<file path="src/rtl/cpu_pkg.sv">
`default_nettype none
// ============================================================================
//  Module      : cpu_pkg
//  Description : Shared widths and the arbiter state encoding for the CPU
//                memory-port slice.
//  Revision    : 1.0 - initial release
// ============================================================================
package cpu_pkg;

    localparam int ADDR_W = 32;
    localparam int DATA_W = 32;
    localparam int STRB_W = 4;

    // Shared-port arbiter states; the two BUSY states own the port.
    typedef enum logic [1:0] {
        IDLE    = 2'd0,
        IF_BUSY = 2'd1,
        DM_BUSY = 2'd2
    } arbState_t;

endpackage
`default_nettype wire

</file>
<file path="src/rtl/mem_port_arbiter.sv">
`default_nettype none
// ============================================================================
//  Module      : mem_port_arbiter
//  Description : Arbitrates one shared memory port between the instruction
//                fetch (IF) and data memory (MEM) stages. Data wins ties,
//                each stage is served once per pipeline advance, and the
//                pipeline is held by stall_all until every pending access
//                has been served. Fetch redirects drop stale fetch data.
//  Revision    : 1.0 - initial release
// ============================================================================
module mem_port_arbiter
    import cpu_pkg::*;
(
    input  logic              clk,
    input  logic              rst,

    input  logic              if_req,
    input  logic [ADDR_W-1:0] if_addr,
    input  logic              if_flush,
    output logic [DATA_W-1:0] if_rdata,
    output logic              if_stall,

    input  logic              dm_req,
    input  logic              dm_write,
    input  logic [STRB_W-1:0] dm_wstrb,
    input  logic [ADDR_W-1:0] dm_addr,
    input  logic [DATA_W-1:0] dm_wdata,
    output logic [DATA_W-1:0] dm_rdata,
    output logic              dm_stall,

    output logic              stall_all,

    output logic              mem_req,
    output logic              mem_write,
    output logic [STRB_W-1:0] mem_wstrb,
    output logic [ADDR_W-1:0] mem_addr,
    output logic [DATA_W-1:0] mem_wdata,
    input  logic [DATA_W-1:0] mem_rdata,
    input  logic              mem_ready
);

    arbState_t         r_state;
    arbState_t         w_stateNext;

    logic              r_ifServed;
    logic              r_dmServed;
    logic              r_ifKill;

    logic              r_memWrite;
    logic [STRB_W-1:0] r_memWstrb;
    logic [ADDR_W-1:0] r_memAddr;
    logic [DATA_W-1:0] r_memWdata;
    logic [DATA_W-1:0] r_ifRdata;
    logic [DATA_W-1:0] r_dmRdata;

    logic              w_ifPending;
    logic              w_dmPending;
    logic              w_advance;
    logic              w_grantDm;
    logic              w_grantIf;
    logic              w_ifDone;
    logic              w_dmDone;
    logic              w_ifDrop;

    // A stage is pending when it asks for an access it has not yet received
    // during the current pipeline step.
    assign w_ifPending = if_req && !r_ifServed;
    assign w_dmPending = dm_req && !r_dmServed;

    assign if_stall    = w_ifPending;
    assign dm_stall    = w_dmPending;
    assign stall_all   = w_ifPending || w_dmPending;
    assign w_advance   = !(w_ifPending || w_dmPending);

    // Grants happen only from IDLE; data access has priority over fetch.
    assign w_grantDm   = (r_state == IDLE) && w_dmPending;
    assign w_grantIf   = (r_state == IDLE) && !w_dmPending && w_ifPending;

    // Completion is only meaningful while a transaction owns the port, so a
    // stray mem_ready in IDLE has no effect.
    assign w_ifDone    = (r_state == IF_BUSY) && mem_ready;
    assign w_dmDone    = (r_state == DM_BUSY) && mem_ready;

    // A redirect seen earlier in the fetch, or in its completion cycle,
    // makes the returned word stale.
    assign w_ifDrop    = r_ifKill || if_flush;

    assign mem_req     = (r_state != IDLE);
    assign mem_write   = r_memWrite;
    assign mem_wstrb   = r_memWstrb;
    assign mem_addr    = r_memAddr;
    assign mem_wdata   = r_memWdata;
    assign if_rdata    = r_ifRdata;
    assign dm_rdata    = r_dmRdata;

    // State register.
    always_ff @(posedge clk) begin
        if (rst) begin
            r_state <= IDLE;
        end else begin
            r_state <= w_stateNext;
        end
    end

    // Next-state logic: arbitrate in IDLE, wait for completion when busy.
    always_comb begin
        w_stateNext = r_state;
        case (r_state)
            IDLE: begin
                if (w_dmPending) begin
                    w_stateNext = DM_BUSY;
                end else if (w_ifPending) begin
                    w_stateNext = IF_BUSY;
                end
            end
            IF_BUSY: begin
                if (mem_ready) begin
                    w_stateNext = IDLE;
                end
            end
            DM_BUSY: begin
                if (mem_ready) begin
                    w_stateNext = IDLE;
                end
            end
            default: begin
                w_stateNext = IDLE;
            end
        endcase
    end

    // Port request fields are captured at grant and held until the next
    // grant, so they stay stable for the whole transaction.
    always_ff @(posedge clk) begin
        if (rst) begin
            r_memWrite <= 1'b0;
            r_memWstrb <= '0;
            r_memAddr  <= '0;
            r_memWdata <= '0;
        end else if (w_grantDm) begin
            r_memWrite <= dm_write;
            r_memWstrb <= dm_wstrb;
            r_memAddr  <= dm_addr;
            r_memWdata <= dm_wdata;
        end else if (w_grantIf) begin
            r_memWrite <= 1'b0;
            r_memWstrb <= '0;
            r_memAddr  <= if_addr;
            r_memWdata <= '0;
        end
    end

    // Served and kill flags: completion marks a stage served, a pipeline
    // advance starts a fresh step, a redirect invalidates the fetch.
    always_ff @(posedge clk) begin
        if (rst) begin
            r_ifServed <= 1'b0;
            r_dmServed <= 1'b0;
            r_ifKill   <= 1'b0;
        end else begin
            if (w_ifDone && !w_ifDrop) begin
                r_ifServed <= 1'b1;
            end else if (w_advance || if_flush) begin
                r_ifServed <= 1'b0;
            end

            if (w_dmDone) begin
                r_dmServed <= 1'b1;
            end else if (w_advance) begin
                r_dmServed <= 1'b0;
            end

            if (r_state != IF_BUSY) begin
                r_ifKill <= 1'b0;
            end else if (mem_ready) begin
                r_ifKill <= 1'b0;
            end else if (if_flush) begin
                r_ifKill <= 1'b1;
            end
        end
    end

    // Read-data capture; each register holds until its next valid capture.
    always_ff @(posedge clk) begin
        if (rst) begin
            r_ifRdata <= '0;
            r_dmRdata <= '0;
        end else begin
            if (w_ifDone && !w_ifDrop) begin
                r_ifRdata <= mem_rdata;
            end
            if (w_dmDone) begin
                r_dmRdata <= mem_rdata;
            end
        end
    end

endmodule
`default_nettype wire

</file>
<file path="config.mk">
export PLATFORM = ihp-sg13g2
export DESIGN_NAME = mem_port_arbiter
export DESIGN_NICKNAME = d
export VERILOG_FILES = /design/src/rtl/cpu_pkg.sv /design/src/rtl/mem_port_arbiter.sv
export SDC_FILE = /design/constraint.sdc
export NUM_CORES = 1
export LEC_CHECK = 0
export ABC_CLOCK_PERIOD_IN_PS = 1610
export BUFFER_PORTS_ARGS = -buffer_cell sg13g2_buf_4
export CORE_MARGIN = 25
export CORE_UTILIZATION = 40
export DETAILED_ROUTE_END_ITERATION = 7
export PLACE_DENSITY = 0.76
export SLEW_MARGIN = 20
export SYNTH_ARGS = -nofsm -noshare
export SYNTH_HDL_FRONTEND = slang
export SYNTH_SLANG_ARGS = --single-unit
</file>
<file path="constraint.sdc">
create_clock -name clk -period 1.61 [get_ports clk]
set_clock_uncertainty 0.1 [all_clocks]
set_input_delay 0.0805 -clock clk [delete_from_list [all_inputs] [get_ports clk]]
set_output_delay 0.0805 -clock clk [all_outputs]
set_load 0.03 [all_outputs]
</file>
==> out/results.tsv, run 1 <==
metric	value	unit
h-tree-depth	5	
cpLargestDelayFamily	buffers and inverters	
crit_type	reg2reg	
seq_area_frac_synth	60.5	%
grt_pass1_wl	53.7	mm
syn_area	0.0112	mm2
postCtsSetupBuffers	0	
wl_metal2	20.4	mm
post-synth-top-area-cell	dfrbpq_1	
required	1750	ps
timing.final.crit_share	93.0	%
cts_buffers	49	
clk_pin_slew	20	ps
endpoint_kind	flip-flop	
fin_setup_tns	0	ps
antenna_cells	0	
dp_cells	1044	
cts_buffer_depth	3	
die_h	217	um
gp_congestion	0.580	
dr_wl_metal3	14.9	mm
crit_slowest_cell	dlygate4sd3_1	
grt_pass1_vias	6836	
nFillCells	1077	
cp.arrival	1640	ps
avgSynthCellArea	18.4	um2
dieArea	0.0472	mm2
top_level_ports	276	
hold_violations	0	
ys_types	23	
multi_input_area	0.00390	mm2
grt.overflow.total	0	
worst_pin_slew	300	ps
slew_violations	0	
clk_latency	370	ps
drive_gt1_share	27.1	%
stdcell_count	1242	
final_nets	1373	
synth_top_area_share	60.5	%
tapCellCount	0	
seqCellArea	0.00676	mm2
dp_hpwl	25.1	mm
rows	43	
ys_warn_count	1	
max-cap-violations	0	
wl_per_cell	29.4	um
critical_path.max_fanout	8	
path_cells	nand2b_2 > inv_4 > buf_8 > mux2_1 > dlygate4sd3_1 > nor2_1 > nor3_1	
wirelength	36.5	mm
initial_utilization	41.3	%
tritoncts	done	
powerDensity	525	mW/mm2
cp-start-kind	flip-flop	
fin_crit	1500	ps
coreArea	0.0271	mm2
antenna_found_initial	0	
slew_headroom	88.0	%
grt_max_degree	17	
area_growth	79.8	%
hold_slack	165	ps
outcome	complete, but fails checks	
drt_first_pass_iters	4	
vias_per_cell	5.13	
fanout_violations	1	
finalPower	10.5	mW
max_freq	668	MHz
dr_wl_metal4	1.15	mm
hp-class	in2reg	
route.detailed.drc	0	
setup_viol	0	
synth-seq-cells	138	
root_buffer	buf_8	
cts.sinks	138	
p_leak	659	nW
port-buffer-count	275	
vias	6366	
dr.first_iter.drc_count	425	
ir_worst_vdd	0.0133	V
synthCells	608	
grtUsageTotal	10.2	%
violations	max-fanout violations	
max_stage_delay	390	ps
cp_num_buf_inv	3	
fp.dieW	217	um
grt_setup_unrepaired	no	
synth_area_leaders	dfrbpq_1 60%, nand2_1 8.4%, a21oi_1 5.4%	
postRouteAntennaNets	0	
repair_timing:
item | 4_1_cts | 5_1_grt
endpoints found under the hold margin | 138 | 1
setup endpoints to repair | 0 | 6
gates resized for setup | 0 | 4
hold buffers | 138 | 1
power breakdown:
part | internal, mW | switching (mW)
clock network | 2.96 | 1.27
registers | 4.89 | 0.0758
logic | 0.711 | 0.634
final timing paths:
check,from,endpoint,slack (ps),depth (start not counted)
worst max-delay path,r_dmServed,mem_addr[26],110,7
worst max register to register,r_dmServed,mem_addr[26],110,7
worst min register to register,dm_rdata[21],dm_rdata[21],200,2
worst min-delay path,mem_rdata[16],dm_rdata[16],160,4
sequential cells by signal (all words and copies together) (netlist names):
register	flops
mem_wdata	32
if_rdata	32
mem_wstrb	4
r_ifKill	1
mem_addr	32
r_ifServed	1
r_state	2
dm_rdata	32
r_dmServed	1
mem_write	1
cell usage after synthesis:
cell type,number
and2_1,37
nand3b_1,1
nor2_1,66
buf_2,20
a21oi_1,67
nand2b_1,3
a21oi_2,1
nor3_1,35
and3_1,1
mux2_1,33
and4_1,1
or2_1,2
nand2_1,130
a21o_1,38
buf_1,15
buf_8,3
tiehi,1
buf_4,9
nand4_1,1
inv_1,3
inv_2,1
nand3_1,2
dfrbpq_1,138
area by class of cell:
| type | count | area share, % |
|---|---|---|
| Inverter | 4 | 0.135 |
| Tie cell | 138 | 4.98 |
| Sequential cell | 138 | 33.6 |
| Timing Repair Buffer | 485 | 34.1 |
| Multi-Input combinational cell | 418 | 19.4 |
| Clock inverter | 10 | 0.271 |
| Clock buffer | 49 | 7.49 |
metrics by stage:
stage / area, um2 / utilization, % / setup WS, ps
detailed placement: 16300 / 60.0 / 236
finish: 20100 / 74.2 / 112
global placement: 16300 / 60.0 / 252
floorplan: 12200 / - / 500
global route: 20100 / 74.2 / 15.2
CTS: 20100 / 74.1 / 11.2
worst min-delay path: stages:
cell and delay, ps:
dlygate4sd3_1 360, buf_4 80, nand2_1 30, a21oi_1 50
cell usage in the layout, fill, tap and decap left out:
master | Yosys | final
buf_4 | 9 | 277
dlygate4sd3_1 | 0 | 139
dfrbpq_1 | 138 | 138
tiehi | 1 | 138
nand2_1 | 130 | 130
a21oi_1 | 67 | 67
nor2_1 | 66 | 66
buf_1 | 15 | 64
and2_1 | 37 | 37
a21o_1 | 38 | 37
buf_8 | 3 | 36
nor3_1 | 35 | 35
mux2_1 | 33 | 33
buf_16 | 0 | 16
inv_1 | 3 | 13
nand2b_1 | 3 | 2
or2_1 | 2 | 2
nand3_1 | 2 | 2
buf_2 | 20 | 2
nand2b_2 | 0 | 1
inv_4 | 0 | 1
a21oi_2 | 1 | 1
and4_1 | 1 | 1
nand4_1 | 1 | 1
and3_2 | 0 | 1
a21o_2 | 0 | 1
nand3b_1 | 1 | 1
kinds of logic after synthesis:
| logic type | synth area share, % |
|---|---|
| other cells | 0.0649 |
| flops | 60.5 |
| mux | 5.36 |
| simple gates | 19.6 |
| compound gates | 9.89 |
| buf+inv | 4.61 |
layer usage:
layer | share of wire, % | track usage, % | up-vias
Metal1 | - | - | 3236
Metal2 | 56 | 26.6 | 2989
Metal3 | 41 | 14.8 | 141
Metal4 | 3.1 | 0.679 | 0
Metal5 | 0 | 0 | -
No activity file was read; power rests on OpenSTA's default activity.
==> inputs of run 2 (changes only) <==
Settings changed: PLACE_DENSITY 0.76 to 0.68, SLEW_MARGIN 20 to unset.
==> run 2 against run 1 <==
The run still ends with max-fanout violations unresolved; combinational power about the same; first-iteration DRC count down 22%; worst hold slack worse by 8.0 ps; global-route usage shrank 0.77 points; sequential cell count is the same; final area fell by 0.14%; non-clock buffer count is 5 lower; clock power is essentially flat; critical path depth unchanged; critical path type unchanged; highest routed layer unchanged.
==> out/results.tsv, run 2 (same netlist as run 1, synthesis figures left out) <==
metric	value	unit	change
dr.first_iter.drc_count	331		was 425
path_cells	nand2b_2 > inv_4 > buf_1 > mux2_1 > dlygate4sd3_1 > nor2_1 > nor3_1		was nand2b_2 > inv_4 > buf_8 > mux2_1 > dlygate4sd3_1 > nor2_1 > nor3_1
tritoncts	done		unchanged
timing.final.crit_share	91.3	%	was 93.0%
wirelength	33.8	mm	was 36.5 mm
port-buffer-count	275		unchanged
clk_latency	360	ps	was 370 ps
postRouteAntennaNets	0		unchanged
grt_pass1_wl	50.0	mm	was 53.7 mm
required	1750	ps	about the same
use_metal3	14.2	%	was 14.8%
antenna_cells	0		unchanged
worst_pin_slew	231	ps	was 300 ps
stdcell_count	1237		was 1242
antenna_found_initial	0		unchanged
grt_max_degree	17		unchanged
cp-start-kind	flip-flop		unchanged
final_area	0.0201	mm2	about the same
cp.arrival	1610	ps	was 1640 ps
dieArea	0.0472	mm2	unchanged
fanout_violations	1		unchanged
gp_congestion	0.568		was 0.580
p_leak	656	nW	was 659 nW
max-cap-violations	0		unchanged
gr-usage-metal2	24.4	%	was 26.6%
fin_setup_tns	0	ps	unchanged
outcome	complete, but fails checks		unchanged
crit_type	reg2reg		unchanged
hold_violations	0		unchanged
drive_gt1_share	27.3	%	was 27.1%
drt_first_pass_iters	4		unchanged
powerDensity	523	mW/mm2	was 525 mW/mm2
violations	max-fanout violations		unchanged
ir_worst_vdd	0.0128	V	was 0.0133 V
layout_common_cells	275 x buf_4, 139 x dlygate4sd3_1, 138 x dfrbpq_1, 138 x tiehi, 130 x nand2_1		was 277 x buf_4, 139 x dlygate4sd3_1, 138 x dfrbpq_1, 138 x tiehi, 130 x nand2_1
cts_buffers	49		unchanged
route.detailed.drc	0		unchanged
grtUsageTotal	9.41	%	was 10.2%
h-tree-depth	5		unchanged
dp_hpwl	24.7	mm	was 25.1 mm
grt_pass1_vias	6657		was 6836
dp_cells	1039		was 1044
placed_area	0.0162	mm2	was 0.0163 mm2
critPathLaunch	r_dmServed		unchanged
cts_buffer_depth	3		unchanged
clk_pin_slew	30	ps	was 20 ps
grt.overflow.total	0		unchanged
max_freq	680	MHz	was 668 MHz
crit_slowest_cell	dlygate4sd3_1		unchanged
top_level_ports	276		unchanged
slew_violations	0		unchanged
setup_viol	0		unchanged
final_nets	1368		was 1373
tapCellCount	0		unchanged
metal4_usage	0.202	%	was 0.679%
fin_crit	1470	ps	was 1500 ps
grt_setup_unrepaired	no		unchanged
fp.dieW	217	um	unchanged
max_stage_delay	390	ps	about the same
critical_path.max_fanout	8		unchanged
worst_r2r_path_depth	7		unchanged
initial_utilization	41.3	%	unchanged
root_buffer	buf_8		unchanged
rows	43		unchanged
hold_depth	3		was 4
cts.sinks	138		unchanged
top_usage_layer	Metal2		unchanged
endpoint_kind	flip-flop		unchanged
area_growth	79.5	%	was 79.8%
final_common_cell	buf_4		unchanged
hp-class	in2reg		unchanged
vias_per_cell	4.95		was 5.13
vias	6128		was 6366
holdCritStartpoint	rst		was mem_rdata[16]
slew_headroom	90.8	%	was 88.0%
die_h	217	um	unchanged
rr_startpoint	r_dmServed		unchanged
coreArea	0.0271	mm2	unchanged
wl_per_cell	27.3	um	was 29.4 um
nFillCells	1095		was 1077
==> run 2: stage by stage <==
stage / power, mW / worst slack (ps) / hold slack [ps] / utilization (%)
2_1_floorplan: 5.52 / 500 / 86.3 / -
3_3_place_gp: 6.06 / 274 / 155 / 59.9
3_5_place_dp: 6.07 / 234 / 157 / 59.9
4_1_cts: 10.5 / 13.3 / 149 / 74.1
5_1_grt: 10.8 / 31.1 / 148 / 74.1
6_report: 10.5 / 140 / 157 / 74.1
==> run 2: per-layer routing <==
metal | vias up | wire length, um | share of wire (%)
Metal2 | 2810 | 18800 | 55
Metal1 | 3237 | - | -
Metal3 | 81 | 14400 | 43
Metal5 | - | 0 | 0
Metal4 | 0 | 654 | 1.9
==> run 2: path summary, 6_finish.rpt <==
check | to | slack [ps]
worst max-delay path | mem_addr[16] | 140
worst min-delay path | if_rdata[6] | 160
worst max register to register | mem_addr[16] | 140
worst min register to register | r_dmServed | 200
==> run 2: area by class of cell <==
| type | count | area [um2] | area share, % |
|---|---|---|---|
| tie cells | 138 | 1000 | 4.99 |
| multi-input cells | 418 | 3900 | 19.4 |
| repair buffers | 480 | 6820 | 34.0 |
| clock inverters | 10 | 54.4 | 0.271 |
| clock buffers | 49 | 1500 | 7.50 |
| inverters | 4 | 27.2 | 0.136 |
| flip-flops and latches | 138 | 6760 | 33.7 |
==> run 2: what timing repair did <==
action,4_1_cts,5_1_grt
hold buffers,139,0
resized for setup,0,3
hold endpoints to repair,138,0
setup buffers,0,0
setup endpoints to repair,0,15
==> run 2: power breakdown <==
part	switching [mW]	internal (mW)
Sequential	0.0732	4.89
Combinational	0.611	0.716
Clock	1.24	2.96
Total	1.92	8.57
==> run 2: worst max-delay path: cells and delay by family, from the launching register on <==
| family | cells | cell delay, ps |
|---|---|---|
| DFF | 1 | 170 |
| buffers and inverters | 3 | 610 |
| muxes | 1 | 180 |
| and+or+nand+nor | 3 | 300 |
==> inputs of run 3 (changes only) <==
Settings changed: CORE_MARGIN 25 to 20.
==> run 3 against run 2 <==
Die area shrank 9.0%; worst setup slack lost 29 ps; wire length shrank 2.8%; the run still ends with max-fanout violations unresolved; critical path depth grew 1.
==> out/results.tsv, run 3 (same netlist as run 1, synthesis figures left out) <==
metric	value	unit	change
outcome	complete, but fails checks		unchanged
violations	max-fanout violations		unchanged
dp_cells	1037		was 1039
die_h	207	um	was 217 um
rr_endpoint	mem_addr[24]		was mem_addr[16]
worst_pin_slew	275	ps	was 231 ps
cts_buffer_depth	3		unchanged
grt_setup_unrepaired	no		unchanged
wirelength	32.9	mm	was 33.8 mm
critPathLaunch	r_dmServed		unchanged
route.detailed.drc	0		unchanged
dp_hpwl	23.6	mm	was 24.7 mm
powerDensity	520	mW/mm2	was 523 mW/mm2
setup_viol	0		unchanged
fin_crit	1500	ps	was 1470 ps
fp.dieW	207	um	was 217 um
grt_max_degree	17		unchanged
stdcell_count	1244		was 1237
fin_setup_tns	0	ps	unchanged
max_freq	667	MHz	was 680 MHz
rows	43		unchanged
hp-class	in2reg		unchanged
drt_first_pass_iters	4		unchanged
nFillCells	1066		was 1095
timing.final.crit_share	93.1	%	was 91.3%
drive_gt1_share	27.7	%	was 27.3%
dr.first_iter.drc_count	303		was 331
dieArea	0.0429	mm2	was 0.0472 mm2
coreArea	0.0271	mm2	unchanged
final_nets	1375		was 1368
final_area	0.0202	mm2	was 0.0201 mm2
place_ws	261	ps	was 234 ps
antenna_cells	0		unchanged
critical_path.max_fanout	7		was 8
area_growth	80.8	%	was 79.5%
placed_area	0.0163	mm2	was 0.0162 mm2
antenna_found_initial	0		unchanged
hold_slack	158	ps	was 157 ps
dr_wl_metal4	907	um	was 654 um
max-cap-violations	0		unchanged
clk_latency	370	ps	was 360 ps
final_common_cell	buf_4		unchanged
initial_utilization	41.3	%	unchanged
worst_r2r_path_depth	8		was 7
top_level_ports	276		unchanged
postRouteAntennaNets	0		unchanged
layout_setup_ws	112	ps	was 140 ps
required	1750	ps	about the same
slew_violations	0		unchanged
slew_headroom	89.0	%	was 90.8%
endpoint_kind	flip-flop		unchanged
tapCellCount	0		unchanged
root_buffer	buf_8		unchanged
ir_worst_vdd	0.00660	V	was 0.0128 V
p_leak	656	nW	about the same
vias_per_cell	4.96		was 4.95
fin_util	74.6	%	was 74.1%
grt_pass1_wl	48.7	mm	was 50.0 mm
cp.arrival	1640	ps	was 1610 ps
cp-start-kind	flip-flop		unchanged
grt.overflow.total	0		unchanged
grt_pass1_vias	6608		was 6657
gp_congestion	0.598		was 0.568
rr_startpoint	r_dmServed		unchanged
fanout_violations	1		unchanged
cts_buffers	49		unchanged
vias	6176		was 6128
cts.sinks	138		unchanged
wl_metal2	17.9	mm	was 18.8 mm
wl_per_cell	26.4	um	was 27.3 um
layout_common_cells	275 x buf_4, 142 x dlygate4sd3_1, 138 x dfrbpq_1, 138 x tiehi, 130 x nand2_1		was 275 x buf_4, 139 x dlygate4sd3_1, 138 x dfrbpq_1, 138 x tiehi, 130 x nand2_1
hold_violations	0		unchanged
port-buffer-count	275		unchanged
dr_wl_metal3	14.0	mm	was 14.4 mm
clk_pin_slew	30	ps	about the same
worstSetupEndpoint	mem_addr[24]		was mem_addr[16]
grtUsageTotal	10.2	%	was 9.41%
crit_type	reg2reg		unchanged
tritoncts	done		unchanged
finalPower	10.5	mW	about the same
h-tree-depth	5		unchanged
reg2reg_slack	110	ps	was 140 ps
run 3: cell types whose count changed in the layout (fill, tap and decap cells not counted):
cell,before,now
and3_1,1,0
and3_2,0,1
buf_8,37,41
buf_2,6,9
nand2b_1,2,3
a21o_1,37,38
a21o_2,1,0
nand2b_2,1,0
dlygate4sd3_1,139,142
buf_1,56,53
run 3: timing repair:
| item | 4_1_cts | 5_1_grt |
|---|---|---|
| hold buffers | 142 | 0 |
| endpoints found under the setup margin | 0 | 10 |
| gates resized for setup | 0 | 5 |
| setup buffers | 0 | 6 |
| endpoints found under the hold margin | 138 | 0 |
run 3: routing by layer:
| layer | share of wire (%) | GRT usage [%] | up-vias |
|---|---|---|---|
| Metal2 | 55 | 26.4 | 2819 |
| Metal5 | 0.052 | 0 | - |
| Metal3 | 43 | 15.1 | 113 |
| Metal1 | - | - | 3242 |
| Metal4 | 2.8 | 0.555 | 2 |
run 3: layout make-up:
type                            instances  area [um2]  share of cell area (%)
Timing Repair Buffer                  487        6970                    34.5
Sequential cell                       138        6760                    33.5
Multi-Input combinational cell        418        3890                    19.3
Clock buffer                           49        1500                    7.44
Tie cell                              138        1000                    4.96
Clock inverter                         10        54.4                   0.269
Inverter                                4        27.2                   0.135
run 3: worst min-delay path by stage:
stage | start | to | slack, ps | cells after the start
4_1_cts | mem_rdata[23] | dm_rdata[23] | 150 | 4
5_1_grt | mem_rdata[2] | if_rdata[2] | 150 | 4
3_3_place_gp | mem_rdata[9] | dm_rdata[9] | 150 | 3
3_5_place_dp | rst | r_state[1] | 160 | 2
2_1_floorplan | mem_rdata[0] | dm_rdata[0] | 90 | 2
6_report | rst | r_state[1] | 160 | 3
run 3: where the power goes:
part / switching, mW / internal (mW)
registers: 0.0748 / 4.89
logic: 0.611 / 0.719
clock network: 1.25 / 2.96
run 3: critical path, cell delays in order, from the launching register on:
cell	delay, ps
dfrbpq_1	170
nand2b_1	130
buf_2	140
inv_4	70
buf_8	100
mux2_1	150
dlygate4sd3_1	400
nor2_1	70
nor3_1	50
